$ cat config.mk
export PLATFORM = ihp-sg13g2
export DESIGN_NAME = quad_count_scheduler
export DESIGN_NICKNAME = d
export VERILOG_FILES = /design/src/rtl/quad_count_scheduler.sv
export SDC_FILE = /design/constraint.sdc
export NUM_CORES = 1
export LEC_CHECK = 0
export CAP_MARGIN = 20
export CORE_UTILIZATION = 62
export DETAILED_ROUTE_END_ITERATION = 6
export DONT_BUFFER_PORTS = 1
export PLACE_DENSITY = 0.82
export SETUP_SLACK_MARGIN = 0.2
export SLEW_MARGIN = 20
export SYNTH_ARGS = -nofsm -noshare
export SYNTH_HDL_FRONTEND = slang
export SYNTH_SLANG_ARGS = --single-unit
$ cat constraint.sdc
create_clock -name clk -period 1.55 [get_ports clk]
set_clock_uncertainty 0.15 [all_clocks]
set_input_delay 0.0775 -clock clk [delete_from_list [all_inputs] [get_ports clk]]
set_output_delay 0.0775 -clock clk [all_outputs]
set_load 0.01 [all_outputs]
$ cat src/rtl/quad_count_scheduler.sv
// Two-requester round-robin front end for a shared quadruple-counter datapath.
// Holds each job for SETTLE cycles, captures the count and hands it back with its owner's id.
`timescale 1ns/1ps
module quad_count_scheduler #(
  parameter int unsigned N      = 100,
  parameter int unsigned KW     = 8,
  parameter int unsigned CW     = 16,
  parameter int unsigned SETTLE = 2
) (
  input  logic          clk,
  input  logic          rst_n,
  input  logic          req0_valid,
  output logic          req0_ready,
  input  logic [N-1:0]  req0_array,
  input  logic [KW-1:0] req0_k,
  input  logic          req1_valid,
  output logic          req1_ready,
  input  logic [N-1:0]  req1_array,
  input  logic [KW-1:0] req1_k,
  output logic [N-1:0]  dp_array,
  output logic [KW-1:0] dp_k,
  input  logic [CW-1:0] dp_count,
  output logic          rsp_valid,
  input  logic          rsp_ready,
  output logic          rsp_id,
  output logic [CW-1:0] rsp_count,
  output logic          busy,
  output logic [15:0]   jobs_done
);

  typedef enum logic [1:0] {IDLE, RUN, RESP} state_t;

  state_t     state;
  logic       last_grant;
  logic [3:0] settle_cnt;
  logic       win;

  // A lone requester always wins; otherwise the one not served last is offered.
  always_comb begin
    win = ~last_grant;
    if (req0_valid && !req1_valid)      win = 1'b0;
    else if (req1_valid && !req0_valid) win = 1'b1;
  end

  assign req0_ready = (state == IDLE) && !win;
  assign req1_ready = (state == IDLE) &&  win;
  assign busy       = (state != IDLE);

  always_ff @(posedge clk or negedge rst_n) begin
    if (!rst_n) begin
      state      <= IDLE;
      last_grant <= 1'b1;
      settle_cnt <= '0;
      dp_array   <= '0;
      dp_k       <= '0;
      rsp_valid  <= 1'b0;
      rsp_id     <= 1'b0;
      rsp_count  <= '0;
      jobs_done  <= '0;
    end else begin
      case (state)
        IDLE: begin
          if ((req0_valid && !win) || (req1_valid && win)) begin
            dp_array   <= win ? req1_array : req0_array;
            dp_k       <= win ? req1_k     : req0_k;
            rsp_id     <= win;
            last_grant <= win;
            settle_cnt <= 4'(SETTLE - 1);
            state      <= RUN;
          end
        end
        RUN: begin
          if (settle_cnt == '0) begin
            rsp_count <= dp_count;
            rsp_valid <= 1'b1;
            state     <= RESP;
          end else begin
            settle_cnt <= settle_cnt - 4'd1;
          end
        end
        RESP: begin
          if (rsp_ready) begin
            rsp_valid <= 1'b0;
            jobs_done <= jobs_done + 16'd1;
            state     <= IDLE;
          end
        end
        default: state <= IDLE;
      endcase
    end
  end

endmodule

==> results of run 1 <==
## state kept, by name (all words and copies together), names as in the netlist
name and count:
settle_cnt 4, rsp_count 16, rsp_valid 1, dp_array 100, rsp_id 1, jobs_done 16
state 2, dp_k 8, last_grant 1
## logic make-up after synthesis
| kind of cell | synth area share, % |
|---|---|
| AOI/OAI and AO/OA | 17.06 |
| DFF | 55.42 |
| and+or+nand+nor | 17.00 |
| buffers and inverters | 6.419 |
| muxes | 2.342 |
| xor gates and xnor gates | 1.763 |
## placed cells by master (no fill, tap or decap), types with 6 or more instances in the layout
cell type             synthesis  final
sg13g2_nand3_1                7      7
sg13g2_nor3_1                 9      8
sg13g2_a22oi_1              108    108
sg13g2_dlygate4sd3_1          0    236
sg13g2_o21ai_1              115    115
sg13g2_xnor2_1               12     12
sg13g2_nor2_1                 9      6
sg13g2_buf_1                 13     51
sg13g2_nand2_1              116    113
sg13g2_buf_8                  4     44
sg13g2_inv_1                  6     17
sg13g2_buf_16                 0     16
sg13g2_buf_2                 24     33
sg13g2_buf_4                 28     22
sg13g2_dfrbpq_1             149    144
sg13g2_mux2_1                17     17
sg13g2_and2_1               110    109
## power breakdown
part | internal (mW) | total, mW | switching (mW)
registers | 7.47 | 8.85 | 1.38
clock network | 3.08 | 4.61 | 1.53
logic | 1.80 | 4.27 | 2.47
total | 12.4 | 17.7 | 5.38
## path summary, 6_finish.rpt
path,endpoint,depth (start not counted)
setup / recovery,dp_array[4],6
setup reg to reg,dp_array[4],6
hold reg to reg,last_grant,2
hold / removal,dp_array[97],0
max in group asynchronous,rsp_count[3],0
min in group clk,dp_array[80],5
## what timing repair did
item / 4_1_cts / 5_1_grt
pin swaps: 2 / 16
gates resized for setup: 5 / 66
hold buffers: 171 / 66
endpoints found under the hold margin: 296 / 217
setup endpoints to repair: 9 / 123
setup buffers: 2 / 8
## metal layers
layer | part of all wire [%] | wire length (um) | vias to the layer above | track usage [%]
Metal1 | - | - | 3409 | -
Metal2 | 46 | 24010 | 4355 | 46.56
Metal3 | 37 | 19450 | 1009 | 23.34
Metal4 | 15 | 8025 | 68 | 2.625
Metal5 | 0.96 | 499 | - | 0.05317
## per-stage QoR
step / setup slack, ns / utilization, % / instances / total power [mW]
2_1_floorplan: 0.3685 / - / 751 / 10.65
3_3_place_gp: 0.2154 / 63.79 / 789 / 11.44
3_5_place_dp: 0.1711 / 63.79 / 789 / 11.64
4_1_cts: 0.1613 / 84.84 / 1022 / 16.37
5_1_grt: 0.01830 / 91.34 / 1095 / 18.20
6_report: 0.06349 / 91.34 / 1095 / 17.73
## worst max-delay path, stage by stage, from the launching register on
cell and delay [ns]:
sg13g2_dfrbpq_1 0.20, sg13g2_or2_2 0.13, sg13g2_buf_2 0.10, sg13g2_buf_1 0.18
sg13g2_buf_1 0.18, sg13g2_a22oi_1 0.19, sg13g2_o21ai_1 0.20
## final cells by class
cell class / instances / area [sq um]
multi-input combinational: 527 / 5075
timing repair buffer: 353 / 5102
sequential: 149 / 7308
fill: 411 / 1809
inverter: 6 / 32.66
clock inverter: 11 / 59.88
clock buffer: 49 / 1504
==> impl_metrics.csv, run 1 <==
group,metric,value,unit
global_routing,grt_util_all_layers,17.37,%
clock_network,cts.clk_slew.worst_paths,0.03,ns
sta,hold_viol_final,149,
synthesis,post_synthesis_register_bit_count,149,
die,nWellTaps,0,
drt,drt_pre_antenna_iters,5,
worst_setup_path,crit-reg2reg-launch,"last_grant",
worst_setup_path,worst-r2r-setup-slack,0.06,ns
flow_run,max_cap_viol_count,0,
clock_network,clock_latency,0.37,ns
sta,achievable-frequency,672.7,MHz
die,die_area,0.03268,sq mm
drt,final_antenna_net_count,0,
sta,setup_viol_count_final,0,
placed_design,place.detailed.hpwl,25080,um
synthesis,synth.area.top_cells,"sg13g2_dfrbpq_1 (55%), sg13g2_a22oi_1 (8.9%), sg13g2_o21ai_1 (7.9%)",
die,boundaryPins,382,
sta,fin_hold_ws,-0.3242,ns
run_status,result_of_the_run,"finished, violations left",
drt,drt-initial-drc-count,1433,
sta,worstMarginPinSlew,0.2498,ns
run_status,violations,"negative hold slack, max-fanout violations",
synthesis,synth_largest_type_area_fraction,55.42,%
clock_network,tritoncts_num_sinks,149,
synthesis,synth_cell_type_count,27,
sta,slew_headroom,90.04,%
sta,fin_tns_setup,0,ns
die,die_y,180.8,um
sta,rsz_0062_raised_after_global_routing,"true",
synthesis,synth_largest_area_cell,"sg13g2_dfrbpq_1",
clock_network,clk_path_buf_depth,3,
placed_design,gp_congestion,0.6437,
synthesis,seq_area_frac_synth,55.42,%
synthesis,synth_commonest_cells,"sg13g2_dfrbpq_1 (149), sg13g2_nand2_1 (116), sg13g2_o21ai_1 (115)",
sta,timing.final.max_slew_violations,0,
worst_setup_path,worst_setup_end_kind,"flop",
synthesis,synthesis.nets,988,
placed_design,buffer_ports.inserted,0,
die,design.core.area,0.02089,sq mm
finish,drive_gt1_share,12.15,%
worst_setup_path,setup.worst_path.start,"last_grant",
finish,num_antenna_cells,0,
worst_setup_path,timing.critical_path.arrival,1.54,ns
global_routing,grt_remaining_overflow,0,
finish,final_design_area_no_fill,0.01908,sq mm
die,initial_utilization,63.07,%
sta,drv_fanout,1,
die,rows,38,
sta,finalCriticalPeriod,1.487,ns
synthesis,synthCells,751,
global_routing,grt_pass1_vias,7362,
synthesis,syn_area_per_cell,17.54,sq um
worst_setup_path,critical_path.max_fanout,7,
sta,tcrit_tclk_final,95.90,%
global_routing,maximum_number_of_pins_on_one_net_before_global_route_repair,150,
finish,design.final.nets,1323,
drt,finalWirelength,51990,um
drt,drt_drc_violations_left,0,
synthesis,yosys.cell_count.top_type,"sg13g2_dfrbpq_1",
placed_design,placedInstanceArea,0.01333,sq mm
drt,wire_per_inst,47.47,um
clock_network,htree_levels,5,
clock_network,cts_inserted_buffers,49,
worst_setup_path,critPathKind,"reg -> reg",
worst_setup_path,setup.worst_path.start_class,"flop",
power,vdd_ir_drop_max,10.18,mV
clock_network,cts_tree,"done",
worst_hold_path,hp-class,"in -> async",
clock_network,root_buffer,"sg13g2_buf_8",
synthesis,synthFlopType,"sg13g2_dfrbpq_1",
drt,detail_route.vias_per_cell,8.074,
synthesis,mapped_cell_area,0.01318,sq mm
worst_setup_path,worst_ep_required_time,1.60,ns
drt,routed-via-count,8841,
global_routing,antenna_found_initial,0,
die,chipWidth,180.8,um
power,p_per_area,929.3,mW/mm^2
global_routing,grt_first_pass_wirelength,63170,um
synthesis,synth.yosys.warnings,1,
finish,syn_to_final_growth,44.82,%
power,static_leakage,370.0,nW
(Power assumes the default switching activity.)
==> run 2, diff against run 1 <==
--- a/config.mk
+++ b/config.mk
@@ -6,10 +6,11 @@
 export NUM_CORES = 1
 export LEC_CHECK = 0
 export CAP_MARGIN = 20
-export CORE_UTILIZATION = 62
+export CORE_UTILIZATION = 63
+export CTS_BUF_LIST = sg13g2_buf_8
 export DETAILED_ROUTE_END_ITERATION = 6
 export DONT_BUFFER_PORTS = 1
-export PLACE_DENSITY = 0.82
+export PLACE_DENSITY = 0.83
 export SETUP_SLACK_MARGIN = 0.2
 export SLEW_MARGIN = 20
 export SYNTH_ARGS = -nofsm -noshare
==> run 2 against run 1 <==
- power shrank 3.8%
- final cell count did not move
- sequential share of layout area is 0.91 points higher
- clock power down 19%
- critical endpoint is now jobs_done[15]
- largest power group unchanged
- worst hold slack gained 0.075 ns
- sequential cell count unchanged
- the flow still finishes with violations (negative hold slack, max-fanout violations)
==> impl_metrics.csv, run 2 (same netlist as run 1, synthesis figures left out) <==
group,metric,value,unit
finish,largest_reg_flops,100,
flow_run,max_cap_viol_count,0,
global_routing,grt_remaining_overflow,0,
die,initial_utilization,65.42,%
placed_design,placedInstanceArea,0.01333,sq mm
global_routing,grt_first_pass_wirelength,61290,um
die,die_area,0.03226,sq mm
die,rows,37,
die,design.core.area,0.02014,sq mm
clock_network,cts_tree,"done",
run_status,result_of_the_run,"finished, violations left",
sta,finalCriticalPeriod,1.445,ns
placed_design,buffer_ports.inserted,0,
clock_network,cts.clk_slew.worst_paths,0.03,ns
worst_setup_path,critPathTopFamily,"simple AND/OR/NAND/NOR gates",
drt,metal2_length,23560,um
die,boundaryPins,382,
clock_network,root_buffer,"sg13g2_buf_8",
clock_network,clock_latency,0.30,ns
worst_setup_path,critical_path_buf_inv_count,0,
worst_setup_path,cell_by_cell_trace_of_the_critical_path,"and4_1 > nand3_1 > nor4_1 > xor2_1",
die,die_y,179.6,um
worst_setup_path,timing.critical_path.arrival,1.47,ns
finish,finalCoreUtilization,92.54,%
sta,fin_tns_setup,0,ns
die,nWellTaps,0,
sta,achievable-frequency,692.0,MHz
drt,drt_drc_violations_left,0,
placed_design,place.detailed.hpwl,25510,um
finish,drive_gt1_share,11.05,%
worst_setup_path,critPathKind,"reg -> reg",
clock_network,clk_path_buf_depth,3,
finish,num_antenna_cells,0,
worst_setup_path,critical_path.max_stage_delay,0.27,ns
drt,wire_per_inst,49.24,um
worst_hold_path,hp-class,"in -> async",
sta,slew_headroom,68.03,%
clock_network,htree_levels,5,
power,p_per_area,914.8,mW/mm^2
finish,final_design_area_no_fill,0.01864,sq mm
finish,final_common_cell,"sg13g2_dlygate4sd3_1",
finish,layout_top_registers,"dp_array x100, jobs_done x16, rsp_count x16",
drt,finalWirelength,53920,um
worst_setup_path,worst_setup_end_kind,"flop",
power,vdd_ir_drop_max,10.81,mV
drt,drt-initial-drc-count,1372,
sta,hold_viol_final,120,
power,static_leakage,334.7,nW
run_status,violations,"negative hold slack, max-fanout violations",
finish,design.final.nets,1323,
global_routing,antenna_found_initial,0,
worst_setup_path,critical_path.slowest_cell,"sg13g2_dfrbpq_1",
sta,fin_hold_ws,-0.2489,ns
drt,final_antenna_net_count,0,
worst_setup_path,critical_path.max_fanout,4,
global_routing,grt_util_all_layers,17.46,%
placed_design,gp_congestion,0.6358,
sta,timing.final.max_slew_violations,0,
drt,drt_pre_antenna_iters,6,
sta,setup_viol_count_final,0,
sta,drv_fanout,2,
finish,max_flop_register,"dp_array",
die,chipWidth,179.6,um
drt,detailroute.wirelength.metal4,9331,um
worst_setup_path,worst_ep_required_time,1.58,ns
clock_network,cts_inserted_buffers,49,
global_routing,grt_pass1_vias,7250,
global_routing,maximum_number_of_pins_on_one_net_before_global_route_repair,150,
sta,worstMarginPinSlew,0.8015,ns
sta,tcrit_tclk_final,93.23,%
drt,routed-via-count,8876,
worst_setup_path,setup.worst_path.start_class,"flop",
clock_network,tritoncts_num_sinks,149,
finish,commonest_non_fill_non_tap_cells_in_the_layout,"sg13g2_dlygate4sd3_1 (236), sg13g2_dfrbpq_1 (144), sg13g2_nand2_1 (115), sg13g2_o21ai_1 (115), sg13g2_and2_1 (110)",
sta,rsz_0062_raised_after_global_routing,"true",
drt,wl_metal3,20630,um
drt,detail_route.vias_per_cell,8.106,
finish,syn_to_final_growth,41.45,%
## run 2: cell types whose count changed in the layout (fill, tap and decap cells not counted), moves of 2 or more
cell	delta
sg13g2_nand2_2	-2
sg13g2_nor2_1	+2
sg13g2_buf_8	+15
sg13g2_buf_16	-16
sg13g2_nor2_2	-2
sg13g2_buf_4	-7
sg13g2_buf_1	+6
sg13g2_buf_2	+2
sg13g2_nand2_1	+2
## run 2: worst paths after layout
path                          startpoint            end  slack [ns]  cells after the start
max in group asynchronous          rst_n    dp_array[5]        0.38                      1
setup reg to reg            jobs_done[8]  jobs_done[15]        0.10                      4
hold / removal                     rst_n   dp_array[91]       -0.25                      0
setup / recovery            jobs_done[8]  jobs_done[15]        0.10                      4
min in group clk              req0_valid   dp_array[34]        0.12                      4
hold reg to reg            jobs_done[15]  jobs_done[15]        0.17                      1
## run 2: timing repair
item,in CTS,in global routing
hold buffers,172,65
setup endpoints to repair,22,104
resized for setup,2,51
hold endpoints to repair,291,93
setup buffers,2,3
pin swaps,1,16
## run 2: stage by stage
step	worst slack [ns]	std cells	power, mW	hold slack (ns)
after CTS	0.2039	1028	15.52	-0.2330
final	0.1049	1095	17.05	-0.2489
after floorplan	0.3685	751	10.65	0.008467
after detailed placement	0.1407	794	11.71	0.02108
after global routing	0.05203	1095	17.44	-0.2111
after global placement	0.2342	794	11.49	0.01809
## run 2: report_power, final
part	internal, mW	total [mW]	switching (mW)
sequential	7.47	8.88	1.41
combinational	1.80	4.42	2.62
clock	2.34	3.75	1.41
## run 2: layout make-up
class	count	area [sq um]
flip-flops and latches	149	7308
inverters	6	32.66
repair buffers	353	5039
fillers	400	1502
clock inverters	11	59.88
multi-input cells	527	5042
clock buffers	49	1156
## run 2: routing by layer
layer	part of all wire, %	GRT usage, %
Metal2	44	44.79
Metal5	0.74	0.1337
Metal4	17	2.782
Metal3	38	24.58
==> run 3, diff against run 2 <==
--- a/config.mk
+++ b/config.mk
@@ -6,11 +6,12 @@
 export NUM_CORES = 1
 export LEC_CHECK = 0
 export CAP_MARGIN = 20
-export CORE_UTILIZATION = 63
+export CORE_UTILIZATION = 50
 export CTS_BUF_LIST = sg13g2_buf_8
 export DETAILED_ROUTE_END_ITERATION = 6
 export DONT_BUFFER_PORTS = 1
-export PLACE_DENSITY = 0.83
+export HOLD_SLACK_MARGIN = 0.03
+export PLACE_DENSITY = 0.68
 export SETUP_SLACK_MARGIN = 0.2
 export SLEW_MARGIN = 20
 export SYNTH_ARGS = -nofsm -noshare
==> run 3 against run 2 <==
- the run still ends with negative hold slack, max-fanout violations unresolved
- fmax rose by 7.3%
- combinational power fell by 12%
- wire length fell by 19%
- register-to-register slack improved by 0.13 ns
- worst setup slack improved by 0.099 ns
- critical path depth rose by 4
- global-route usage fell by 4.5 points
- highest routed layer unchanged
- cell area rose by 0.36%
- sequential share of layout area fell by 0.19 points
==> impl_metrics.csv, run 3 (same netlist as run 1, synthesis figures left out) <==
group,metric,value,unit
power,static_leakage,648.8,nW
placed_design,place.detailed.hpwl,26570,um
finish,drive_gt1_share,10.18,%
run_status,result_of_the_run,"finished, violations left",
drt,detail_route.vias_per_cell,7.095,
power,vdd_ir_drop_max,12.27,mV
finish,num_antenna_cells,0,
worst_setup_path,timing.critical_path.mode_cell,"sg13g2_buf_1",
placed_design,gp_congestion,0.6734,
clock_network,cts_inserted_buffers,49,
power,power.total,16.17,mW
sta,fin_hold_ws,-0.2673,ns
die,die_y,197.3,um
drt,finalWirelength,43750,um
sta,drv_fanout,1,
drt,drt-initial-drc-count,711,
global_routing,antenna_found_initial,0,
sta,setup_viol_count_final,0,
worst_setup_path,critical_path_buf_inv_count,4,
sta,worstMarginPinSlew,0.2083,ns
finish,max_flop_register,"dp_array",
sta,achievable-frequency,742.9,MHz
finish,layout_top_registers,"dp_array x100, jobs_done x16, rsp_count x16",
sta,rsz_0062_raised_after_global_routing,"true",
power,p_per_area,864.7,mW/mm^2
finish,design.final.nets,1328,
sta,timing.final.max_slew_violations,0,
sta,finalCriticalPeriod,1.346,ns
drt,wire_per_inst,39.77,um
worst_setup_path,cell_by_cell_trace_of_the_critical_path,"nor2b_1 > dlygate4sd3_1 > a21oi_2 > buf_8 > buf_1 > buf_1 > a22oi_1 > o21ai_1",
finish,largest_reg_flops,100,
sta,slew_headroom,91.69,%
worst_hold_path,hp-class,"in -> async",
placed_design,buffer_ports.inserted,0,
finish,sequential_cell_area,0.007299,sq mm
worst_setup_path,critPathKind,"in -> reg",
sta,hold_viol_final,149,
die,rows,42,
drt,drt_pre_antenna_iters,4,
worst_setup_path,critPathTopFamily,"buffers and inverters",
clock_network,htree_levels,5,
clock_network,cts_tree,"done",
clock_network,cts.clk_slew.worst_paths,0.03,ns
die,chipWidth,197.3,um
drt,metal2_length,21220,um
global_routing,grt_remaining_overflow,0,
run_status,violations,"negative hold slack, max-fanout violations",
sta,fin_tns_setup,0,ns
worst_setup_path,worst_setup_end_kind,"flop",
global_routing,maximum_number_of_pins_on_one_net_before_global_route_repair,150,
global_routing,grt_util_all_layers,12.98,%
die,nWellTaps,0,
drt,final_antenna_net_count,0,
finish,finalCoreUtilization,72.83,%
worst_setup_path,worst_ep_required_time,1.56,ns
worst_setup_path,critical_path.max_stage_delay,0.39,ns
worst_setup_path,setup.worst_path.start_class,"input port",
drt,wl_metal3,18250,um
finish,fillCellCount,964,
flow_run,max_cap_viol_count,0,
worst_setup_path,critical_path.slowest_cell,"sg13g2_dlygate4sd3_1",
drt,detailroute.wirelength.metal4,4209,um
clock_network,clk_path_buf_depth,3,
finish,final_common_cell,"sg13g2_dlygate4sd3_1",
clock_network,tritoncts_num_sinks,149,
worst_setup_path,critical_path.max_fanout,8,
die,die_area,0.03894,sq mm
sta,tcrit_tclk_final,86.85,%
global_routing,grt_first_pass_wirelength,56300,um
drt,routed-via-count,7805,
global_routing,grt_pass1_vias,6937,
drt,drt_drc_violations_left,0,
clock_network,clock_latency,0.30,ns
finish,commonest_non_fill_non_tap_cells_in_the_layout,"sg13g2_dlygate4sd3_1 (236), sg13g2_dfrbpq_1 (149), sg13g2_nand2_1 (115), sg13g2_o21ai_1 (115), sg13g2_and2_1 (110)",
finish,syn_to_final_growth,41.96,%
die,initial_utilization,51.31,%
worst_setup_path,timing.critical_path.arrival,1.36,ns
finish,multi_input_comb_area,0.005037,sq mm
clock_network,root_buffer,"sg13g2_buf_8",
die,boundaryPins,382,
die,design.core.area,0.02568,sq mm
run 3: what timing repair did:
item	in CTS	in global routing
hold buffers	172	64
endpoints found under the hold margin	294	190
pin swaps	0	9
setup buffers	0	10
endpoints found under the setup margin	20	87
resized for setup	4	43
gates cloned	0	0
run 3: through the flow:
stage | instance area [sq um] | setup WS, ns | std cells | hold slack, ns
after detailed placement | 13370 | 0.1445 | 794 | 0.02737
final | 18700 | 0.2039 | 1100 | -0.2673
after global routing | 18700 | 0.1593 | 1100 | -0.2718
after CTS | 17410 | 0.1844 | 1026 | -0.2408
after floorplan | 13180 | 0.3685 | 751 | 0.008467
after global placement | 13360 | 0.2175 | 792 | 0.02048
run 3: path summary, 6_finish.rpt:
kind                       cells past startpoint            end  slack, ns           from
min in group clk                               4   dp_array[48]       0.05     req0_valid
max in group asynchronous                      0   dp_array[55]       1.43          rst_n
setup / recovery                               8    dp_array[3]       0.20     req1_valid
hold reg to reg                                1  jobs_done[15]       0.17  jobs_done[15]
hold / removal                                 0   dp_array[92]      -0.27          rst_n
setup reg to reg                               7   dp_array[18]       0.23       state[1]
run 3: layer usage:
metal   vias up  part of all wire, %  global-route usage (%)
Metal1     3440                    -                       -
Metal2     3803                   49                   32.58
Metal3      548                   42                   19.77
Metal4       14                  9.6                   1.095
Metal5        -                 0.15                       0
run 3: power by group:
| part | switching, mW | internal, mW | total (mW) |
|---|---|---|---|
| Combinational | 2.08 | 1.79 | 3.87 |
| Sequential | 1.27 | 7.46 | 8.73 |
| Clock | 1.24 | 2.33 | 3.57 |
| Total | 4.59 | 11.6 | 16.2 |
run 3: layout make-up:
class	instances	area share, %
inverter	6	0.1746
multi-input combinational	527	26.93
clock buffer	49	6.179
sequential	149	39.02
timing repair buffer	358	27.37
clock inverter	11	0.3201
